<file path="src/rtl/alu_sequencer.sv">
// alu_sequencer: hardware command initiator for the ALU breadboard.
// Commands {opcode, operand} are queued, issued one at a time, followed by a
// NOOP settle cycle, and the accumulator value and error code are returned
// over a valid/ready result port. After reset one RESET opcode clears the
// breadboard accumulator before any command is issued.
module alu_sequencer #(
  parameter int unsigned FIFO_DEPTH  = 4,
  parameter bit          HALT_ON_ERR = 1'b1,
  parameter int unsigned CNT_W       = 16
) (
  input  logic             clock,
  input  logic             reset,
  input  logic             cmd_valid,
  output logic             cmd_ready,
  input  logic [3:0]       cmd_opcode,
  input  logic [31:0]      cmd_operand,
  output logic [3:0]       alu_opcode,
  output logic [31:0]      alu_input,
  input  logic [63:0]      alu_output,
  input  logic [1:0]       alu_error,
  output logic             res_valid,
  input  logic             res_ready,
  output logic [63:0]      res_data,
  output logic [1:0]       res_error,
  output logic             err_sticky,
  input  logic             clear_err,
  output logic             busy,
  output logic [CNT_W-1:0] issue_count
);

  localparam int unsigned AW = $clog2(FIFO_DEPTH);
  localparam logic [AW:0] FULL_CNT = (AW+1)'(FIFO_DEPTH);

  localparam logic [2:0] ST_INIT   = 3'd0;
  localparam logic [2:0] ST_IDLE   = 3'd1;
  localparam logic [2:0] ST_ISSUE  = 3'd2;
  localparam logic [2:0] ST_SETTLE = 3'd3;
  localparam logic [2:0] ST_RESP   = 3'd4;
  localparam logic [2:0] ST_HALT   = 3'd5;

  localparam logic [3:0] OP_NOOP  = 4'b0000;
  localparam logic [3:0] OP_RESET = 4'b1101;

  logic [2:0]       state_q, state_d;
  logic [AW-1:0]    wr_ptr_q, wr_ptr_d;
  logic [AW-1:0]    rd_ptr_q, rd_ptr_d;
  logic [AW:0]      fifo_count_q, fifo_count_d;
  logic [3:0]       cur_op_q, cur_op_d;
  logic [31:0]      cur_operand_q, cur_operand_d;
  logic [63:0]      res_data_q, res_data_d;
  logic [1:0]       res_error_q, res_error_d;
  logic             err_sticky_q, err_sticky_d;
  logic [CNT_W-1:0] issue_count_q, issue_count_d;

  logic [35:0]      fifo_mem [FIFO_DEPTH];
  logic             fifo_full;
  logic             fifo_empty;
  logic             push;
  logic             pop;

  assign fifo_full  = (fifo_count_q == FULL_CNT);
  assign fifo_empty = (fifo_count_q == '0);
  // A full queue refuses commands even when a pop happens in the same cycle.
  assign cmd_ready  = !fifo_full && (state_q != ST_INIT);
  assign push       = cmd_valid && cmd_ready;

  assign res_valid   = (state_q == ST_RESP);
  assign res_data    = res_data_q;
  assign res_error   = res_error_q;
  assign err_sticky  = err_sticky_q;
  assign issue_count = issue_count_q;
  assign busy        = (state_q != ST_IDLE) || !fifo_empty;

  // Breadboard drive is a pure function of the sequencer state.
  always_comb begin
    alu_opcode = OP_NOOP;
    alu_input  = '0;
    case (state_q)
      ST_INIT: begin
        alu_opcode = OP_RESET;
        alu_input  = '0;
      end
      ST_ISSUE: begin
        alu_opcode = cur_op_q;
        alu_input  = cur_operand_q;
      end
      default: begin
        alu_opcode = OP_NOOP;
        alu_input  = '0;
      end
    endcase
  end

  // Next-state logic: sequencing, queue pointers, result capture, error flag.
  always_comb begin
    // NOTE: every variable gets its default first, so no branch leaves one unassigned and infers a latch.
    state_d       = state_q;
    wr_ptr_d      = wr_ptr_q;
    rd_ptr_d      = rd_ptr_q;
    fifo_count_d  = fifo_count_q;
    cur_op_d      = cur_op_q;
    cur_operand_d = cur_operand_q;
    res_data_d    = res_data_q;
    res_error_d   = res_error_q;
    err_sticky_d  = err_sticky_q;
    issue_count_d = issue_count_q;
    pop           = 1'b0;

    // Clear first so a set in the same cycle overrides it.
    if (clear_err) begin
      err_sticky_d = 1'b0;
    end

    case (state_q)
      ST_INIT: begin
        state_d = ST_IDLE;
      end
      ST_IDLE: begin
        if (!fifo_empty) begin
          pop     = 1'b1;
          state_d = ST_ISSUE;
        end
      end
      ST_ISSUE: begin
        res_error_d   = alu_error;
        issue_count_d = issue_count_q + CNT_W'(1);
        state_d       = ST_SETTLE;
      end
      ST_SETTLE: begin
        res_data_d = alu_output;
        state_d    = ST_RESP;
      end
      ST_RESP: begin
        if (res_ready) begin
          if (res_error_q != 2'b00) begin
            err_sticky_d = 1'b1;
          end
          if ((res_error_q != 2'b00) && HALT_ON_ERR) begin
            state_d = ST_HALT;
          end else if (!fifo_empty) begin
            pop     = 1'b1;
            state_d = ST_ISSUE;
          end else begin
            state_d = ST_IDLE;
          end
        end
      end
      ST_HALT: begin
        if (clear_err) begin
          state_d = ST_IDLE;
        end
      end
      default: begin
        state_d = ST_INIT;
      end
    endcase

    // The head entry is latched only on the transition into ISSUE.
    if (pop) begin
      {cur_op_d, cur_operand_d} = fifo_mem[rd_ptr_q];
      rd_ptr_d                  = rd_ptr_q + AW'(1);
    end
    if (push) begin
      wr_ptr_d = wr_ptr_q + AW'(1);
    end
    case ({push, pop})
      2'b10:   fifo_count_d = fifo_count_q + (AW+1)'(1);
      2'b01:   fifo_count_d = fifo_count_q - (AW+1)'(1);
      default: fifo_count_d = fifo_count_q;
    endcase
  end

  // Queue storage.
  always_ff @(posedge clock) begin
    // NOTE: storage has no reset; entry validity is tracked by the pointers and count alone.
    if (push) begin
      fifo_mem[wr_ptr_q] <= {cmd_opcode, cmd_operand};
    end
  end

  // State registers; reset returns to INIT and discards queued and in-flight work.
  always_ff @(posedge clock or negedge reset) begin
    if (!reset) begin
      // NOTE: sequential state uses non-blocking assignments so every flop samples pre-edge values.
      state_q       <= ST_INIT;
      wr_ptr_q      <= '0;
      rd_ptr_q      <= '0;
      fifo_count_q  <= '0;
      cur_op_q      <= OP_NOOP;
      cur_operand_q <= '0;
      res_data_q    <= '0;
      res_error_q   <= '0;
      err_sticky_q  <= 1'b0;
      issue_count_q <= '0;
    end else begin
      state_q       <= state_d;
      wr_ptr_q      <= wr_ptr_d;
      rd_ptr_q      <= rd_ptr_d;
      fifo_count_q  <= fifo_count_d;
      cur_op_q      <= cur_op_d;
      cur_operand_q <= cur_operand_d;
      res_data_q    <= res_data_d;
      res_error_q   <= res_error_d;
      err_sticky_q  <= err_sticky_d;
      issue_count_q <= issue_count_d;
    end
  end

endmodule

</file>
<file path="config.mk">
export PLATFORM = asap7
export DESIGN_NAME = alu_sequencer
export DESIGN_NICKNAME = d
export VERILOG_FILES = /design/src/rtl/alu_sequencer.sv
export SDC_FILE = /design/constraint.sdc
export NUM_CORES = 1
export LEC_CHECK = 0
export BUFFER_PORTS_ARGS = -buffer_cell BUFx2_ASAP7_75t_R
export CORE_MARGIN = 1.2
export CORE_UTILIZATION = 50
export CORNER = WC
export DETAILED_ROUTE_END_ITERATION = 16
export GPL_TIMING_DRIVEN = 0
export HOLD_SLACK_MARGIN = 5.0
export PLACE_DENSITY = 0.72
export SLEW_MARGIN = 20
export SYNTH_ARGS = -nofsm -noshare
export SYNTH_HDL_FRONTEND = slang
export SYNTH_SLANG_ARGS = --single-unit
</file>
<file path="constraint.sdc">
# times in ps, capacitances in fF
create_clock -name clock -period 1180 [get_ports clock]
set_clock_uncertainty 15 [all_clocks]
set_input_delay 118 -clock clock [delete_from_list [all_inputs] [get_ports clock]]
set_output_delay 118 -clock clock [all_outputs]
set_load 2 [all_outputs]
</file>
==> impl_metrics.yaml, run 1 <==
yosys:
  synth-adder-area-share_pct: 0
  synth_cell_types: 32
  synth.top_cell.area_share_pct: 27.66
  ys_warn_count: 1
  synth-async-reset-ratio_pct: 47.25
  netlist_top_cells_area: "DFFASRHQNx1, DFFHQNx1, AO21x1"
  synth_compound_area_share_pct: 19.72
  synth_comb_area_leader: "compound AO/OA/AOI/OAI gates"
  synth-xor-area-share_pct: 1.930
  ys_seq_elements: 273
  synthCells: 1280
  netlist_top_cells_count: "AO21x1, INVx1, NOR2x1"
  synth_area_um2: 176.8
  synth_most_common_cell: "AO21x1"
  yosys.area_share.simple_pct: 19.24
  synth_ff_type: "DFFHQNx1"
  yosysTopAreaCell: "DFFASRHQNx1"
  syn_area_per_cell_um2: 0.1381
  synth-seq-area-share_pct: 51.41
sta:
  period_needed_ps: 737.1
  setup_tns_ps: 0
  tightest_slew_ps: 156.1
  setup_viol: 0
  hold_ws_ps: 14.85
  hold_viol_final: 0
  slew_viol_final: 0
  rsz0062_at_grt: "false"
  finalCritPeriodShare_pct: 62.47
  slew_headroom_pct: 51.21
  fmax_mhz: 1357
pwr:
  power.density_nw_per_um2: 5356
  combPwrFrac_pct: 45.8
  pwr-share-seq_pct: 39.0
  ir_drop_uv: 1522
  p_sw_share_pct: 34.38
  p_total_uw: 1152
  clock_power_share_pct: 15.2
  p_leak_uw: 2.322
  power_switching_uw: 396.0
  internal_power_uw: 753.6
floorplanning:
  fp.dieW_um: 21.20
  die_area_um2: 449.6
  start_util_pct: 50.64
  num_io_pins: 229
  rows: 69
  die_h_um: 21.20
  coreArea_um2: 349.1
layout:
  final_nets: 1818
  antenna-diode-count: 0
  drive_above_1_share_pct: 37.29
  syn_to_final_growth_pct: 21.65
routing:
  final_antenna_net_count: 0
  routed-wl-m4_um: 520
  wl_per_cell_um: 2.199
  drcViolationCount: 0
  wl_m2_mm: 1.581
  drt_iter0_markers: 262
  m3_length_mm: 1.882
  routed_via_density: 6.841
  finalWirelength_mm: 4.119
  firstDrtPassIters: 4
  dr_total_vias: 12810
place:
  hpwl_mm: 3.040
  place_congestion: 0.5762
  io_buffers: 228
global_route:
  grt_use_m2_pct: 27.22
  use_m4_pct: 2.799
  grt_max_degree: 55
  grtUsageTotal_pct: 10.84
  grt_pass1_vias: 11330
  grt_pass1_wl_mm: 6.280
  gr-total-overflow: 0
  grt-busiest-layer: "M2"
  gr-usage-m3_pct: 20.72
clocking:
  cts_tree: "done"
  clock_path_buffers: 3
  cts_root_buf: "BUFx4"
  cts_buffers: 35
  htree_levels: 2
  clkTransAtPathRegs_ps: 23
  insertion_delay_ps: 136
  cts_sinks: 273
worst_setup_path:
  worst-path-buf-inv: 2
  cp_slowest_cell: "DFFASRHQNx1"
  path_class: "flip-flop to output pin"
  cp_slowest_stage_delay_ps: 130
  crit_fanout: 10
  cp.required_ps: 1047
  crit_chain: "AND2x2 > NAND2x1 > BUFx2 > NOR2x1 > BUFx2"
  start_kind: "flip-flop"
  endpoint_kind: "output pin"
  crit_family: "simple AND/OR/NAND/NOR gates"
  worstPathArrival_ps: 604
  crit_top_cell: "BUFx2"
hold_path:
  hp-class: "primary input to flip-flop"
flow_run:
  drv_cap: 0
run_status:
  outcome: "completed"
==> per-stage QoR <==
stage          setup WS, ps  cell area [um^2]  instances  utilization, %
2_1_floorplan         688.7             182.4       1408               -
3_3_place_gp          584.7             203.0       1774           58.16
3_5_place_dp          585.9             203.9       1776           58.41
4_1_cts               435.0             214.2       1861           61.35
5_1_grt               417.4             215.1       1873           61.60
6_report              442.9             215.1       1873           61.60
==> flip-flops by register name, summed over array words and instances (netlist names), 2 cells and up <==
name and cells:
cur_operand_q 32, fifo_mem 144, cur_op_q 4, wr_ptr_q 2, state_q 3, rd_ptr_q 2, issue_count 16, res_data 64
res_error 2, fifo_count_q 3
==> cell families after synthesis <==
kind of cell,count (synthesis)
AND/OR/NAND/NOR,384
AO/OA/AOI/OAI,351
flip-flops,273
buffers and inverters,250
XOR/XNOR,21
other,1
==> cells in the final DEF (no fill, tap or decap), drive strengths merged, types with 22 or more instances in the layout <==
cell,count
BUF,409
INV,168
TIEHI,129
NOR2,151
DFFASRHQN,129
OA211,53
AO221,22
OA21,41
AND2,117
NAND2,77
DFFHQN,144
AO21,213
==> final timing paths <==
check	startpoint	endpoint	slack (ps)	cells after the start
setup / recovery	state_q[2]	alu_opcode[1]	443	5
hold / removal	cmd_operand[4]	fifo_mem[2][4]	15	2
setup reg to reg	state_q[2]	fifo_mem[1][30]	615	6
hold reg to reg	cur_operand_q[0]	cur_operand_q[0]	72	1
max in group asynchronous	reset	cur_operand_q[18]	1075	3
min in group asynchronous	reset	issue_count[12]	20	3
==> worst reg2reg max path: cells and delay by family (launching register included) <==
kind,cells,stage delay (ps)
buf+inv,2,131
compound gates,2,120
simple gates,2,147
flops,1,130
==> power by group through the flow <==
stage	combinational (uW)	sequential, uW	clock [uW]
after floorplan	417	449	0
after global placement	518	454	0
after detailed placement	523	455	0
after CTS	527	449	176
after global routing	554	455	184
final	528	449	175
==> metal layers <==
| metal | part of all wire, % | up-vias |
|---|---|---|
| M7 | 0 | - |
| M6 | 0 | 0 |
| M5 | 3.2 | 2 |
| M4 | 13 | 128 |
| M3 | 46 | 901 |
| M2 | 38 | 6941 |
| M1 | - | 4842 |
==> final cells by class <==
cell class | count | area, um^2
plain buffers | 82 | 6.211
multi-input cells | 756 | 72.29
repair buffers | 266 | 20.18
well taps | 138 | 4.024
clock buffers | 61 | 8.471
fillers | 1884 | 134.0
inverters | 168 | 7.348
tie cells | 129 | 5.642
flip-flops and latches | 273 | 90.89
==> repair_timing <==
action,in CTS,in global routing
endpoints found under the hold margin,87,30
setup buffers,0,0
hold buffers,24,12
Note: power is estimated with default switching activity, not from simulation.
==> run 2: changes to the inputs <==
--- a/config.mk
+++ b/config.mk
@@ -5,6 +5,7 @@
 export SDC_FILE = /design/constraint.sdc
 export NUM_CORES = 1
 export LEC_CHECK = 0
+export ABC_AREA = 1
 export BUFFER_PORTS_ARGS = -buffer_cell BUFx2_ASAP7_75t_R
 export CORE_MARGIN = 1.2
 export CORE_UTILIZATION = 50
@@ -12,7 +13,7 @@
 export DETAILED_ROUTE_END_ITERATION = 16
 export GPL_TIMING_DRIVEN = 0
 export HOLD_SLACK_MARGIN = 5.0
-export PLACE_DENSITY = 0.72
+export PLACE_DENSITY = 0.75
 export SLEW_MARGIN = 20
 export SYNTH_ARGS = -nofsm -noshare
 export SYNTH_HDL_FRONTEND = slang
==> constraint.sdc (replaced) <==
# times in ps, capacitances in fF
create_clock -name clock -period 650 [get_ports clock]
set_clock_uncertainty 15 [all_clocks]
set_input_delay 65 -clock clock [delete_from_list [all_inputs] [get_ports clock]]
set_output_delay 65 -clock clock [all_outputs]
set_load 2 [all_outputs]
==> impl_metrics.yaml, run 2 <==
floorplanning:
  die_h_um: 21.31
  die_area_um2: 454.2
  num_io_pins: 229
  fp.dieW_um: 21.31
  rows: 69
  start_util_pct: 50.94
  coreArea_um2: 351.1
routing:
  drt_iter0_markers: 225
  wl_per_cell_um: 2.131
  drcViolationCount: 0
  routed_via_density: 6.659
  final_antenna_net_count: 0
  firstDrtPassIters: 4
  dr_total_vias: 14360
  finalWirelength_mm: 4.594
layout:
  stdcell_area_um2: 238.2
  final_nets: 2102
  layout_common_cells: "BUFx2, AO21x1, NOR2x1"
  layout_commonest_cell: "BUFx2"
  largest_register_ffs: 144
  regMostFlops: "fifo_mem"
  drive_above_1_share_pct: 37.56
  antenna-diode-count: 0
  syn_to_final_growth_pct: 33.18
yosys:
  netlist_top_cells_area: "DFFASRHQNx1, DFFHQNx1, AO21x1"
  synth-async-reset-ratio_pct: 47.25
  syn_area_per_cell_um2: 0.1402
  netlist_top_cells_count: "AO21x1, NOR2x1, DFFHQNx1"
  synth_compound_area_share_pct: 20.19
  ys_seq_elements: 273
  synth_ff_type: "DFFHQNx1"
  ys_warn_count: 1
  yosys.area_share.simple_pct: 20.56
  synth.top_cell.area_share_pct: 27.34
  synth_comb_area_leader: "simple AND/OR/NAND/NOR gates"
  synth_most_common_cell: "AO21x1"
  synth_area_um2: 178.8
  synth_cell_types: 30
  synth-adder-area-share_pct: 0
  synthCells: 1276
  synth-xor-area-share_pct: 1.264
  yosysTopAreaCell: "DFFASRHQNx1"
  synth-seq-area-share_pct: 50.82
run_status:
  outcome: "completed"
clocking:
  insertion_delay_ps: 135
  cts_tree: "done"
  htree_levels: 2
  clkTransAtPathRegs_ps: 22
  cts_sinks: 273
  cts_root_buf: "BUFx4"
  cts_buffers: 35
  clock_path_buffers: 3
pwr:
  p_sw_share_pct: 35.82
  pwr-share-seq_pct: 37.4
  clock_power_share_pct: 13.9
  power.density_nw_per_um2: 9604
  combPwrFrac_pct: 48.7
  ir_drop_uv: 3289
  power_switching_uw: 819.3
  internal_power_uw: 1466
  p_leak_uw: 2.572
  p_total_uw: 2287
global_route:
  grt_max_degree: 56
  grt_pass1_wl_mm: 7.141
  grt_pass1_vias: 13450
  grt_use_m2_pct: 28.82
  grtUsageTotal_pct: 12.06
  grt-busiest-layer: "M2"
  gr-total-overflow: 0
  use_m4_pct: 3.604
  gr-usage-m3_pct: 24.37
sta:
  finalCritPeriodShare_pct: 95.28
  setup_tns_ps: 0
  slew_headroom_pct: 32.98
  hold_viol_final: 0
  fmax_mhz: 1615
  setup_viol: 0
  slew_viol_final: 0
  setup_ws_ps: 30.68
  tightest_slew_ps: 214.5
  rsz0062_at_grt: "false"
  period_needed_ps: 619.3
place:
  hpwl_mm: 2.952
  io_buffers: 228
  dp_slack_ps: 55.55
  place_congestion: 0.5695
  dpl_cell_area_um2: 206.1
worst_setup_path:
  cp.required_ps: 570
  path_class: "flip-flop to output pin"
  crit_chain: "INVx3 > AND3x1 > BUFx3 > INVx3 > BUFx3 > NOR2x1 > BUFx2"
  start_kind: "flip-flop"
  endpoint_kind: "output pin"
  crit_fanout: 10
  cp_slowest_stage_delay_ps: 105
  cp_slowest_cell: "DFFASRHQNx1"
  worstPathArrival_ps: 539
flow_run:
  drv_cap: 0
hold_path:
  hp-class: "primary input to flip-flop"
[run 2: cell types whose count changed after synthesis, moves of 32 or more]
cell / before / now
AND2x2: 117 / 33
OA211x2: 53 / 1
INVx1: 168 / 102
AO21x1: 213 / 320
OA21x2: 41 / 4
BUFx2: 74 / 42
NOR2x1: 151 / 291
[run 2: power by group through the flow]
stage               Combinational [uW]  Sequential (uW)  Clock (uW)
floorplan                          808              850           0
global placement                   992              860           0
detailed placement                1000              863           0
CTS                               1100              852         319
global route                      1170              867         333
finish                            1110              855         318
[run 2: through the flow]
stage / hold slack [ps] / utilization (%) / instances
2_1_floorplan: 21.75 / - / 1404
3_3_place_gp: 83.70 / 58.41 / 1770
3_5_place_dp: 63.84 / 58.69 / 1772
4_1_cts: 5.040 / 67.30 / 2131
5_1_grt: 5.285 / 67.84 / 2156
6_report: 10.70 / 67.84 / 2156
[run 2: critical path: cells and delay by family, from the launching register on]
kind	cells	cell delay, ps
buffers and inverters	5	220
and+or+nand+nor	2	66
DFF	1	105
[run 2: final cells by class]
type / count / area [um^2]
repair buffers: 554 / 41.22
fillers: 1667 / 112.9
tie cells: 129 / 5.642
clock buffers: 58 / 8.267
plain buffers: 83 / 8.150
clock inverters: 2 / 0.1458
well taps: 138 / 4.024
inverters: 105 / 4.709
multi-input cells: 814 / 75.13
flip-flops and latches: 273 / 90.89
[run 2: timing repair]
item / 4_1_cts / 5_1_grt
resized for setup: 2 / 4
pin swaps: 0 / 0
setup endpoints to repair: 33 / 30
setup buffers: 1 / 0
cloned: 0 / 0
hold buffers: 298 / 25
hold endpoints to repair: 343 / 71
[run 2: kinds of logic (layout without fill, tap and decap cells)]
group | Yosys count | count (layout)
AO/OA/AOI/OAI | 390 | 390
other | 1 | 129
AND/OR/NAND/NOR | 410 | 410
buffers and inverters | 188 | 802
flip-flops | 273 | 273
XOR/XNOR | 14 | 14
[run 2: path summary, 6_finish.rpt]
path                            startpoint                 to  slack [ps]  cells past startpoint
hold / removal              cmd_operand[2]     fifo_mem[1][2]          11                      4
setup reg to reg                state_q[1]  cur_operand_q[18]         106                      9
max in group asynchronous            reset  cur_operand_q[18]         500                      5
setup / recovery                state_q[1]      alu_input[13]          31                      7
hold reg to reg            fifo_count_q[0]    fifo_count_q[0]          87                      1
min in group asynchronous            reset       res_data[52]          19                      5
[run 2: routing by layer]
layer  part of all wire (%)  wire, um
M7                        0         0
M6                        0         0
M5                      2.4       111
M4                       13       615
M3                       48      2189
M2                       37      1678
==> run 3: changes to the inputs <==
--- a/config.mk
+++ b/config.mk
@@ -13,7 +13,7 @@
 export DETAILED_ROUTE_END_ITERATION = 16
 export GPL_TIMING_DRIVEN = 0
 export HOLD_SLACK_MARGIN = 5.0
-export PLACE_DENSITY = 0.75
+export PLACE_DENSITY_LB_ADDON = 0.2
 export SLEW_MARGIN = 20
 export SYNTH_ARGS = -nofsm -noshare
 export SYNTH_HDL_FRONTEND = slang
==> constraint.sdc (replaced) <==
# times in ps, capacitances in fF
create_clock -name clock -period 650 [get_ports clock]
set_clock_uncertainty 15 [all_clocks]
set_input_delay 32.5 -clock clock [delete_from_list [all_inputs] [get_ports clock]]
set_output_delay 32.5 -clock clock [all_outputs]
set_load 2 [all_outputs]
==> impl_metrics.yaml, run 3 (synthesis gave the netlist of run 2 again) <==
flow_run:
  drv_cap: 0
pwr:
  power_switching_uw: 833.0
  internal_power_uw: 1484
  ir_drop_uv: 3199
  combPwrFrac_pct: 49.7
  p_sw_share_pct: 35.91
  p_total_uw: 2320
  p_leak_uw: 2.705
  power.density_nw_per_um2: 9344
  pwr-share-seq_pct: 36.9
  clock_power_share_pct: 13.4
worst_setup_path:
  crit_family: "buffers and inverters"
  cp_slowest_stage_delay_ps: 102
  start_kind: "flip-flop"
  reg2reg_depth: 9
  worst-path-buf-inv: 5
  crit_fanout: 10
  endpoint_kind: "output pin"
  path_class: "flip-flop to output pin"
  cp_slowest_cell: "DFFASRHQNx1"
  crit_cells: 7
  crit_chain: "INVx2 > AND3x1 > BUFx3 > INVx2 > BUFx2 > NOR2x1 > BUFx2"
  worstPathArrival_ps: 574
  cp.required_ps: 603
floorplanning:
  die_area_um2: 454.2
  coreArea_um2: 351.1
  die_h_um: 21.31
  fp.dieW_um: 21.31
  start_util_pct: 50.94
  rows: 69
  num_io_pins: 229
clocking:
  cts_sinks: 273
  cts_tree: "done"
  htree_levels: 2
  clkTransAtPathRegs_ps: 23
  clock_path_buffers: 3
  insertion_delay_ps: 135
  cts_buffers: 35
  cts_root_buf: "BUFx4"
layout:
  largest_register_ffs: 144
  regMostFlops: "fifo_mem"
  fillers: 1693
  stdcell_area_um2: 248.3
  drive_above_1_share_pct: 41.63
  syn_to_final_growth_pct: 38.82
  final_nets: 2243
  layout_commonest_cell: "BUFx2"
  antenna-diode-count: 0
  layout_common_cells: "BUFx2, AO21x1, NOR2x1"
sta:
  setup_ws_ps: 28.19
  slew_viol_final: 0
  hold_viol_final: 0
  tightest_slew_ps: 163.0
  setup_viol: 0
  fmax_mhz: 1608
  finalCritPeriodShare_pct: 95.66
  period_needed_ps: 621.8
  setup_tns_ps: 0
  slew_headroom_pct: 49.06
  rsz0062_at_grt: "false"
routing:
  drcViolationCount: 0
  dr_total_vias: 15020
  routed-wl-m4_um: 611
  top_signal_layer_used: "M5"
  routed_via_density: 6.529
  wl_per_cell_um: 2.110
  m3_length_mm: 2.327
  drt_iter0_markers: 256
  finalWirelength_mm: 4.853
  firstDrtPassIters: 4
  final_antenna_net_count: 0
  wl_m2_mm: 1.771
hold_path:
  hp-class: "primary input to flip-flop"
  whs_path_depth: 6
place:
  hpwl_mm: 2.952
  io_buffers: 228
  dpl_cell_area_um2: 206.1
  dp_slack_ps: 86.77
  place_congestion: 0.5710
global_route:
  grt_pass1_wl_mm: 7.065
  grt_pass1_vias: 13600
  grt_max_degree: 50
  grtUsageTotal_pct: 11.87
  gr-total-overflow: 0
run_status:
  outcome: "completed"
-- run 3: changes by cell type in the layout (fill, tap and decap cells not counted), sizes merged --
cell	previous run	this run
INV	107	108
BUF	695	838
-- run 3: path summary, 6_finish.rpt --
kind / start / endpoint / slack [ps]
setup / recovery: state_q[1] / alu_input[23] / 28
hold / removal: alu_output[62] / res_data[62] / 18
setup reg to reg: state_q[1] / cur_operand_q[20] / 102
hold reg to reg: issue_count[11] / issue_count[11] / 87
max in group asynchronous: reset / res_data[59] / 400
min in group asynchronous: reset / issue_count[6] / 34
-- run 3: per-stage QoR --
stage	util [%]	cells	hold slack, ps
final	70.71	2300	18.39
after global routing	70.71	2300	9.334
after CTS	68.76	2206	-78.35
after detailed placement	58.69	1772	35.39
after global placement	58.41	1770	53.83
after floorplan	-	1404	-10.75
-- run 3: power by group through the flow --
stage	registers [uW]	logic, uW	clock network (uW)
after global routing	868	1210	327
final	857	1150	311
after floorplan	850	808	0
after CTS	853	1120	312
after detailed placement	863	1000	0
after global placement	861	991	0
-- run 3: final cells by class --
| class | instances | area, um^2 | area share [%] |
|---|---|---|---|
| tie | 129 | 5.642 | 2.273 |
| inverter | 105 | 4.680 | 1.885 |
| buffer | 83 | 8.121 | 3.271 |
| clock inverter | 3 | 0.1895 | 0.07634 |
| clock buffer | 60 | 8.019 | 3.230 |
| multi-input combinational | 814 | 75.13 | 30.26 |
| tap | 138 | 4.024 | 1.621 |
| sequential | 273 | 90.89 | 36.61 |
| timing repair buffer | 695 | 51.57 | 20.77 |
-- run 3: worst min-delay path, delay by kind of cell --
family / cells / cell delay [ps]
AOI/OAI and AO/OA: 1 / 30
buffers and inverters: 5 / 128
-- run 3: what timing repair did --
action	4_1_cts	5_1_grt
gates cloned	0	0
setup endpoints to repair	30	1
endpoints found under the hold margin	300	89
setup buffers	1	0
hold buffers	370	94
-- run 3: metal layers --
| layer | global-route usage, % | vias up |
|---|---|---|
| M4 | 2.985 | 155 |
| M7 | 0 | - |
| M5 | 2.336 | 0 |
| M3 | 24.06 | 1143 |
| M6 | 0 | 0 |
| M2 | 28.60 | 8017 |
| M1 | - | 5701 |
